## config.mk

```make
export PLATFORM = asap7
export DESIGN_NAME = div
export DESIGN_NICKNAME = d
export VERILOG_FILES = /design/src/rtl/mult_div_pkg.sv /design/src/rtl/div_alu.sv /design/src/rtl/div.sv
export SDC_FILE = /design/constraint.sdc
export NUM_CORES = 1
export LEC_CHECK = 0
export ABC_AREA = 1
export BUFFER_PORTS_ARGS = -buffer_cell BUFx2_ASAP7_75t_R
export CORE_MARGIN = 0.5
export CORE_UTILIZATION = 56
export CORNER = BC
export CTS_CLUSTER_DIAMETER = 40
export DETAILED_ROUTE_END_ITERATION = 10
export GPL_TIMING_DRIVEN = 0
export PLACE_DENSITY = 0.84
export SLEW_MARGIN = 30
export SYNTH_ARGS = -nofsm -noshare
export SYNTH_HDL_FRONTEND = slang
export SYNTH_SLANG_ARGS = --single-unit
```

## constraint.sdc

```tcl
# times in ps, capacitances in fF
create_clock -name clock -period 277 [get_ports clock]
set_input_delay 13.85 -clock clock [delete_from_list [all_inputs] [get_ports clock]]
set_output_delay 13.85 -clock clock [all_outputs]
set_load 10 [all_outputs]
```

## src/rtl/mult_div_pkg.sv

```systemverilog
// Shared definitions for the mult_and_div unit (Booth multiplier and restoring divider).
//   DEF_WIDTH : default operand/result width
//   ITER      : number of shift/add iterations per operation
//   state_e   : sequencer states used by the divider
package mult_div_pkg;

  localparam int unsigned DEF_WIDTH = 32;
  localparam int unsigned ITER      = 32;

  typedef enum logic [1:0] {
    StIdle = 2'd0,
    StRun  = 2'd1,
    StSign = 2'd2,
    StZero = 2'd3
  } state_e;

endpackage

```

## src/rtl/div_alu.sv

```systemverilog
// Combinational subtractor for the divider's trial step: diff = a + ~b + 1.
//   a_i    : minuend, WIDTH+1 bits
//   b_i    : subtrahend, WIDTH+1 bits
//   diff_o : low WIDTH bits of the difference
//   neg_o  : sign (top bit) of the WIDTH+1-bit difference; 1 means a < b
module div_alu import mult_div_pkg::*; #(
  parameter int unsigned WIDTH = DEF_WIDTH
) (
  input  logic [WIDTH:0]   a_i,
  input  logic [WIDTH:0]   b_i,
  output logic [WIDTH-1:0] diff_o,
  output logic             neg_o
);

  logic [WIDTH:0] sum;

  // Same adder shape as the multiplier ALU: invert b, carry-in of one.
  assign sum    = a_i + ~b_i + {{WIDTH{1'b0}}, 1'b1};
  assign diff_o = sum[WIDTH-1:0];
  assign neg_o  = sum[WIDTH];

endmodule

```

## src/rtl/div.sv

```systemverilog
// Sequential signed divider (MIPS DIV semantics): restoring shift-subtract on
// operand magnitudes, followed by one sign-correction cycle.
//   clock    : system clock, rising edge
//   reset    : asynchronous active-low reset
//   start    : request pulse, sampled only in idle
//   dividend : signed numerator, sampled on the accepting edge
//   divisor  : signed denominator, sampled on the accepting edge
//   hi       : remainder (sign follows dividend), registered
//   lo       : quotient (truncated toward zero), registered
//   busy     : operation in progress
//   done     : one-cycle pulse when result or div_zero is valid
//   div_zero : divisor was zero; cleared by the next accepted start
module div import mult_div_pkg::*; #(
  parameter int unsigned WIDTH = DEF_WIDTH
) (
  input  logic             clock,
  input  logic             reset,
  input  logic             start,
  input  logic [WIDTH-1:0] dividend,
  input  logic [WIDTH-1:0] divisor,
  output logic [WIDTH-1:0] hi,
  output logic [WIDTH-1:0] lo,
  output logic             busy,
  output logic             done,
  output logic             div_zero
);

  localparam int unsigned CntW = $clog2(WIDTH) + 1;

  state_e           state_q;
  logic [WIDTH-1:0] rem_q;
  logic [WIDTH-1:0] quo_q;
  logic [WIDTH-1:0] mag_q;
  logic             quo_neg_q;
  logic             rem_neg_q;
  logic [CntW-1:0]  count_q;

  logic [WIDTH:0]   trial_a;
  logic [WIDTH:0]   trial_b;
  logic [WIDTH-1:0] trial_diff;
  logic             trial_neg;

  // Trial operand is the remainder after shifting in the next quotient bit.
  assign trial_a = {rem_q, quo_q[WIDTH-1]};
  assign trial_b = {1'b0, mag_q};

  div_alu #(
    .WIDTH (WIDTH)
  ) u_alu (
    .a_i    (trial_a),
    .b_i    (trial_b),
    .diff_o (trial_diff),
    .neg_o  (trial_neg)
  );

  always_ff @(posedge clock or negedge reset) begin
    if (!reset) begin
      state_q   <= StIdle;
      rem_q     <= '0;
      quo_q     <= '0;
      mag_q     <= '0;
      quo_neg_q <= 1'b0;
      rem_neg_q <= 1'b0;
      count_q   <= '0;
      hi        <= '0;
      lo        <= '0;
      busy      <= 1'b0;
      done      <= 1'b0;
      div_zero  <= 1'b0;
    end else begin
      done <= 1'b0;
      unique case (state_q)
        StIdle: begin
          if (start) begin
            busy <= 1'b1;
            if (divisor == '0) begin
              div_zero <= 1'b1;
              state_q  <= StZero;
            end else begin
              // Magnitudes are taken as unsigned, so the most negative value maps to itself.
              quo_q     <= dividend[WIDTH-1] ? -dividend : dividend;
              mag_q     <= divisor[WIDTH-1] ? -divisor : divisor;
              rem_q     <= '0;
              quo_neg_q <= dividend[WIDTH-1] ^ divisor[WIDTH-1];
              rem_neg_q <= dividend[WIDTH-1];
              count_q   <= '0;
              div_zero  <= 1'b0;
              state_q   <= StRun;
            end
          end
        end
        StRun: begin
          quo_q   <= {quo_q[WIDTH-2:0], ~trial_neg};
          rem_q   <= trial_neg ? trial_a[WIDTH-1:0] : trial_diff;
          count_q <= count_q + CntW'(1);
          if (count_q == CntW'(WIDTH - 1)) begin
            state_q <= StSign;
          end
        end
        StSign: begin
          lo      <= quo_neg_q ? -quo_q : quo_q;
          hi      <= rem_neg_q ? -rem_q : rem_q;
          busy    <= 1'b0;
          done    <= 1'b1;
          state_q <= StIdle;
        end
        StZero: begin
          busy    <= 1'b0;
          done    <= 1'b1;
          state_q <= StIdle;
        end
        default: state_q <= StIdle;
      endcase
    end
  end

endmodule

```

==> results of run 1 <==
## final timing paths
check                       startpoint        to  slack, ps
hold / removal             dividend[4]  quo_q[4]          3
min in group asynchronous        reset  rem_q[1]         10
setup / recovery             rem_q[25]  rem_q[7]        -22
setup reg to reg             rem_q[25]  rem_q[7]        -22
hold reg to reg                 lo[12]    lo[12]         40
max in group asynchronous        reset  quo_q[9]        184
## power by group through the flow
stage	registers [µW]	logic, µW	clock network [µW]
after floorplan	2010	6670	0
after global placement	2120	7420	0
after detailed placement	2120	7500	0
after CTS	2090	7740	789
after global routing	2130	8210	815
final	2100	7950	786
## state kept, by name, summed over array words and instances, names as in the netlist
register and count:
hi 32, state_q 2, mag_q 32, rem_q 32
quo_q 32, busy 1, count_q 6, quo_neg_q 1
rem_neg_q 1, div_zero 1, done 1, lo 32
## per-layer routing
metal	GRT usage, %	part of all wire, %	wire [µm]	up-vias
M1	-	-	-	6383
M2	34.9	36	1830	9185
M3	28.4	49	2440	1247
M4	3.43	13	647	119
M5	2.69	2.0	98	0
M6	0	0	0	0
M7	0	0	0	-
## worst reg2reg max path, stage by stage, from the launching register on
cell and delay (ps):
DFFASRHQNx1 58, INVx1 33, AND2x2 23, NAND2x1 8, NAND2x1 13, AOI21x1 14
OAI21x1 12, AOI21x1 17, NAND2x2 21, NAND2x2 11, NAND2x2 16, BUFx3 17
BUFx6f 18, NOR2x1 11, OAI21x1 11
## cell families (layout without fill, tap and decap cells)
kind of cell	Yosys count	after routing	share of synthesized area, %
xor gates and xnor gates	144	144	10.7
AOI/OAI and AO/OA	480	480	23.2
and+or+nand+nor	612	612	27.1
other	1	173	0.0203
buffers and inverters	326	666	8.15
adders and majority gates	7	7	0.459
DFF	173	173	30.4
## cells in the final DEF (no fill, tap or decap), types with 94 or more instances in the layout
| cell | n |
|---|---|
| BUFx2 | 314 |
| INVx1 | 249 |
| NOR2x1 | 207 |
| AO21x1 | 201 |
| DFFASRHQNx1 | 173 |
| TIEHIx1 | 173 |
| OAI21x1 | 154 |
| NAND2x1 | 149 |
| XOR2x2 | 100 |
| AND2x2 | 94 |
## cell type report
type                       instances  area (µm²)  share of cell area [%]
buffer                            65        5.98                    2.32
tie                              173        7.57                    2.93
tap                              144        4.20                    1.63
inverter                         260        11.6                    4.49
timing repair buffer             310        24.1                    9.33
sequential                       173        65.6                    25.4
clock buffer                      20        3.79                    1.47
clock inverter                    11        1.24                   0.481
multi-input combinational       1243         134                    51.9
## Yosys cell counts (42+ instances only)
master,instances,share of area [%]
XOR2x2,100,7.4
AO21x1,201,8.1
DFFASRHQNx1,173,30
NOR2x1,219,8.9
AND2x2,94,3.8
AND3x1,63,2.6
OAI21x1,154,8.3
AOI21x1,83,4.5
NAND2x1,150,6.1
INVx1,253,5.1
XNOR2x2,42,3.1
BUFx2,48,1.6
## per-stage QoR
| step | power (µW) | utilization (%) |
|---|---|---|
| after floorplan | 8680 | - |
| after global placement | 9530 | 62.5 |
| after detailed placement | 9620 | 62.7 |
| after CTS | 10600 | 67.3 |
| after global routing | 11200 | 67.9 |
| final | 10800 | 67.9 |
## repair_timing
action,in CTS,in global routing
endpoints found under the hold margin,127,0
setup buffers,25,14
gates resized for setup,9,15
gates cloned,1,3
endpoints found under the setup margin,47,56
hold buffers,134,0
pin swaps,18,34
==> impl_metrics.env, run 1 <==
export IMPL_dr_pass1_iters=5
export IMPL_yosysSeqAreaShare_pct=30.4
export IMPL_fin_setup_tns_ps=-497
export IMPL_synth_seq_cells=173
export IMPL_synth_area_per_cell_um2=0.124
export IMPL_viasPerCell=7.06
export IMPL_netlist_instances=1743
export IMPL_slowest_stage="DFFASRHQNx1"
export IMPL_synthArstFlopShare_pct=100
export IMPL_power_switching_uw=5430
export IMPL_grt_overflow=0
export IMPL_ir_drop_mv=13.0
export IMPL_finalNonFillerCells=2399
export IMPL_pwr_density_cell_nw_per_um2=42000
export IMPL_ios=134
export IMPL_vias=16900
export IMPL_ff2ff_path_depth=14
export IMPL_maxSlewHeadroom_pct=37.5
export IMPL_finalInstanceArea_um2=258
export IMPL_core_rowCount=72
export IMPL_area_growth_pct=19.4
export IMPL_cts_tree="done"
export IMPL_drt_iter0_drc=375
export IMPL_cp_common_cell="NAND2x2"
export IMPL_clkPwrFrac_pct=7.3
export IMPL_fin_ws_ps=-21.8
export IMPL_ant_nets=0
export IMPL_violations="negative setup slack"
export IMPL_crit_family="simple AND/OR/NAND/NOR gates"
export IMPL_cp_start_kind="flop"
export IMPL_criticalPathCategory="flop to flop"
export IMPL_ys_warn_count=1
export IMPL_wl_per_cell_um=2.09
export IMPL_timing_fmax_ghz=3.35
export IMPL_cts_htree_levels=4
export IMPL_nFillCells=1941
export IMPL_start_util_pct=56.8
export IMPL_fp_dieW_um=20.6
export IMPL_crit_path_max_incr_delay_ps=58
export IMPL_tightest_slew_ps=200
export IMPL_p_int_uw=5410
export IMPL_first_global_vias=15400
export IMPL_clk_latency_ps=65
export IMPL_cp_end_kind="flop"
export IMPL_worst_path_max_fanout=5
export IMPL_whs_path_depth=5
export IMPL_post_dp_cell_area_um2=238
export IMPL_core_um2=380
export IMPL_grt_use_total_pct=14.2
export IMPL_clkSinkCount=173
export IMPL_drive_gt1_share_pct=32.4
export IMPL_cp_cell_sequence="INVx1, AND2x2, NAND2x1, NAND2x1, AOI21x1, OAI21x1, AOI21x1, NAND2x2, NAND2x2, NAND2x2, BUFx3, BUFx6f, NOR2x1, OAI21x1"
export IMPL_gp_congestion=0.609
export IMPL_p_seq_share_pct=19.4
export IMPL_netlist_area_um2=216
export IMPL_cts_root_buf="BUFx4"
export IMPL_cts_inserted_buffers=17
export IMPL_rsz0062_at_grt="yes"
export IMPL_hold_viol=0
export IMPL_total_leakage_power_uw=0.141
export IMPL_cp_required_ps=327
export IMPL_clockBufferDepth=2
export IMPL_grt_pass1_wl_mm=7.77
export IMPL_skew_ps=4.51
export IMPL_path_buf_inv=3
export IMPL_die_y_um=20.6
export IMPL_maxCapViolCount=0
export IMPL_cp_num_cells=14
export IMPL_port_buffer_count=132
export IMPL_drv_slew=0
export IMPL_fin_crit_sh_pct=108
export IMPL_dpl_hpwl_mm=3.90
export IMPL_synth_distinct_cells=42
export IMPL_setup_violations=31
export IMPL_drc=0
export IMPL_cp_arrival_ps=349
export IMPL_timing_hold_ws_ps=2.71
export IMPL_p_comb_share_pct=73.3
export IMPL_clk_pin_slew_ps=15
export IMPL_dieArea_um2=426
export IMPL_num_antenna_cells=0
export IMPL_grt_max_degree=68
export IMPL_final_nets=2311
export IMPL_hold_path_class="primary input to flop"
export IMPL_synth_ff_type="DFFASRHQNx1"
export IMPL_place_inst=2193
export IMPL_finalCriticalPeriod_ps=299
export IMPL_place_ws_ps=-39.1
export IMPL_status="complete, but fails checks"
export IMPL_p_sw_share_pct=50.1
export IMPL_drt_wl_total_mm=5.01
Power figures use the tool's default switching activity.
==> run 2, diff against run 1 <==
--- a/config.mk
+++ b/config.mk
@@ -8,12 +8,12 @@
 export ABC_AREA = 1
 export BUFFER_PORTS_ARGS = -buffer_cell BUFx2_ASAP7_75t_R
 export CORE_MARGIN = 0.5
-export CORE_UTILIZATION = 56
+export CORE_UTILIZATION = 46
 export CORNER = BC
 export CTS_CLUSTER_DIAMETER = 40
 export DETAILED_ROUTE_END_ITERATION = 10
 export GPL_TIMING_DRIVEN = 0
-export PLACE_DENSITY = 0.84
+export PLACE_DENSITY = 0.72
 export SLEW_MARGIN = 30
 export SYNTH_ARGS = -nofsm -noshare
 export SYNTH_HDL_FRONTEND = slang
==> impl_metrics.env, run 2 (synthesis gave the netlist of run 1 again) <==
export IMPL_status="complete, but fails checks"
export IMPL_violations="negative setup slack"
export IMPL_criticalPathCategory="flop to flop"
export IMPL_ff2ff_path_depth=12
export IMPL_num_antenna_cells=0
export IMPL_cts_htree_levels=4
export IMPL_drv_slew=0
export IMPL_post_route_util_pct=55.5
export IMPL_wl_per_cell_um=2.15
export IMPL_drive_gt1_share_pct=31.8
export IMPL_p_comb_share_pct=71.8
export IMPL_post_dp_cell_area_um2=239
export IMPL_fin_ws_ps=-14.6
export IMPL_cp_cell_sequence="XNOR2x2, AND2x2, NAND2x1, NOR2x1, AND2x2, OAI21x1, NAND2x2, NAND2x2, NAND2x2, BUFx6f, OAI21x1, OAI21x1"
export IMPL_dpl_hpwl_mm=4.15
export IMPL_path_buf_inv=1
export IMPL_ant_nets=0
export IMPL_finalInstanceArea_um2=259
export IMPL_crit_family="simple AND/OR/NAND/NOR gates"
export IMPL_hold_viol=0
export IMPL_drc=0
export IMPL_cp_arrival_ps=334
export IMPL_final_common_cell="BUFx2"
export IMPL_drt_wl_total_mm=5.14
export IMPL_worst_path_max_fanout=10
export IMPL_slowest_stage="DFFASRHQNx1"
export IMPL_r2r_slack_ps=-15
export IMPL_clkPwrFrac_pct=9.6
export IMPL_final_nets=2290
export IMPL_maxCapViolCount=0
export IMPL_gp_congestion=0.596
export IMPL_ir_drop_mv=13.5
export IMPL_timing_hold_ws_ps=2.11
export IMPL_clk_pin_slew_ps=14
export IMPL_cts_inserted_buffers=17
export IMPL_p_int_uw=5610
export IMPL_dieArea_um2=514
export IMPL_final_cell_mix="BUFx2 (284), INVx1 (245), NOR2x1 (211)"
export IMPL_clk_latency_ps=63
export IMPL_timing_fmax_ghz=3.43
export IMPL_drt_iter0_drc=252
export IMPL_holdPathEnd="quo_q[28]"
export IMPL_grt_pass1_wl_mm=7.87
export IMPL_fp_dieW_um=22.7
export IMPL_power_switching_uw=5470
export IMPL_die_y_um=22.7
export IMPL_grt_overflow=0
export IMPL_maxSlewHeadroom_pct=43.2
export IMPL_core_um2=467
export IMPL_p_seq_share_pct=18.7
export IMPL_crit_path_max_incr_delay_ps=56
export IMPL_total_leakage_power_uw=0.143
export IMPL_viasPerCell=6.90
export IMPL_grt_use_total_pct=12.2
export IMPL_place_inst=2210
export IMPL_finalNonFillerCells=2395
export IMPL_clockBufferDepth=2
export IMPL_dr_pass1_iters=5
export IMPL_cp_start_kind="flop"
export IMPL_first_global_vias=14800
export IMPL_vias=16500
export IMPL_ios=134
export IMPL_p_sw_share_pct=49.4
export IMPL_min_from="dividend[28]"
export IMPL_cts_root_buf="BUFx8"
export IMPL_port_buffer_count=132
export IMPL_setup_violations=31
export IMPL_finalCriticalPeriod_ps=292
export IMPL_cp_end_kind="flop"
export IMPL_core_rowCount=80
export IMPL_reg2reg_to="rem_q[31]"
export IMPL_whs_path_depth=6
export IMPL_skew_ps=8.26
export IMPL_start_util_pct=46.3
export IMPL_r2r_start="rem_q[20]"
export IMPL_fin_crit_sh_pct=105
export IMPL_cts_tree="done"
export IMPL_hold_path_class="primary input to flop"
export IMPL_grt_max_degree=63
export IMPL_area_growth_pct=19.9
export IMPL_rsz0062_at_grt="yes"
export IMPL_clkSinkCount=173
export IMPL_pwr_density_cell_nw_per_um2=42800
export IMPL_tightest_slew_ps=182
export IMPL_cp_required_ps=319
## run 2: cell count changes in the layout (fill, tap and decap cells not counted), sizes merged
cell	delta
BUF	-19
INV	-1
## run 2: tightest hold or removal path: cells and delay by family
family / cells / cell delay (ps)
buffers and inverters: 3 / 34
AOI/OAI and AO/OA: 2 / 14
and+or+nand+nor: 1 / 10
## run 2: power by group through the flow
| stage | Sequential, µW | Clock (µW) | Combinational [µW] |
|---|---|---|---|
| floorplan | 2010 | 0 | 6670 |
| global placement | 2120 | 0 | 7480 |
| CTS | 2060 | 1070 | 7800 |
| detailed placement | 2120 | 0 | 7550 |
| global route | 2100 | 1100 | 8230 |
| finish | 2070 | 1060 | 7950 |
## run 2: worst max-delay path by stage
| stage | start | to | slack, ps | depth (start not counted) |
|---|---|---|---|---|
| 3_5_place_dp | quo_q[31] | rem_q[15] | -33 | 14 |
| 4_1_cts | mag_q[10] | rem_q[31] | -9 | 12 |
| 3_3_place_gp | rem_q[0] | rem_q[15] | -31 | 13 |
| 5_1_grt | mag_q[0] | rem_q[7] | -22 | 15 |
| 2_1_floorplan | rem_q[0] | rem_q[21] | -1 | 13 |
| 6_report | rem_q[20] | rem_q[31] | -15 | 12 |
## run 2: layer usage
| metal | up-vias | wire length (µm) | GRT usage, % |
|---|---|---|---|
| M6 | 0 | 1 | 0 |
| M7 | - | 0 | 0 |
| M4 | 83 | 541 | 2.76 |
| M1 | 6343 | - | - |
| M3 | 1004 | 2400 | 23.2 |
| M5 | 2 | 88 | 2.08 |
| M2 | 9104 | 2110 | 31.9 |
## run 2: metrics by stage
| step | setup slack [ps] | TNS (ps) | total power [µW] |
|---|---|---|---|
| final | -14.6 | -319 | 11100 |
| after global routing | -21.8 | -580 | 11400 |
| after CTS | -8.96 | -196 | 10900 |
| after detailed placement | -33.4 | -936 | 9670 |
| after global placement | -31.2 | -853 | 9600 |
| after floorplan | -1.39 | -19.0 | 8680 |
## run 2: final cells by class
| cell class | count | area, µm² |
|---|---|---|
| buffer | 66 | 6.12 |
| clock buffer | 22 | 5.99 |
| clock inverter | 10 | 1.15 |
| fill | 2530 | 208 |
| inverter | 260 | 11.6 |
| multi-input combinational | 1243 | 134 |
| sequential | 173 | 65.6 |
| tap | 160 | 4.67 |
| tie | 173 | 7.57 |
| timing repair buffer | 288 | 22.7 |
## run 2: timing repair
action | 4_1_cts | 5_1_grt
gates cloned | 0 | 2
resized for setup | 10 | 7
pin swaps | 17 | 27
hold buffers | 102 | 0
endpoints found under the hold margin | 120 | 0
setup buffers | 34 | 17
endpoints found under the setup margin | 36 | 49
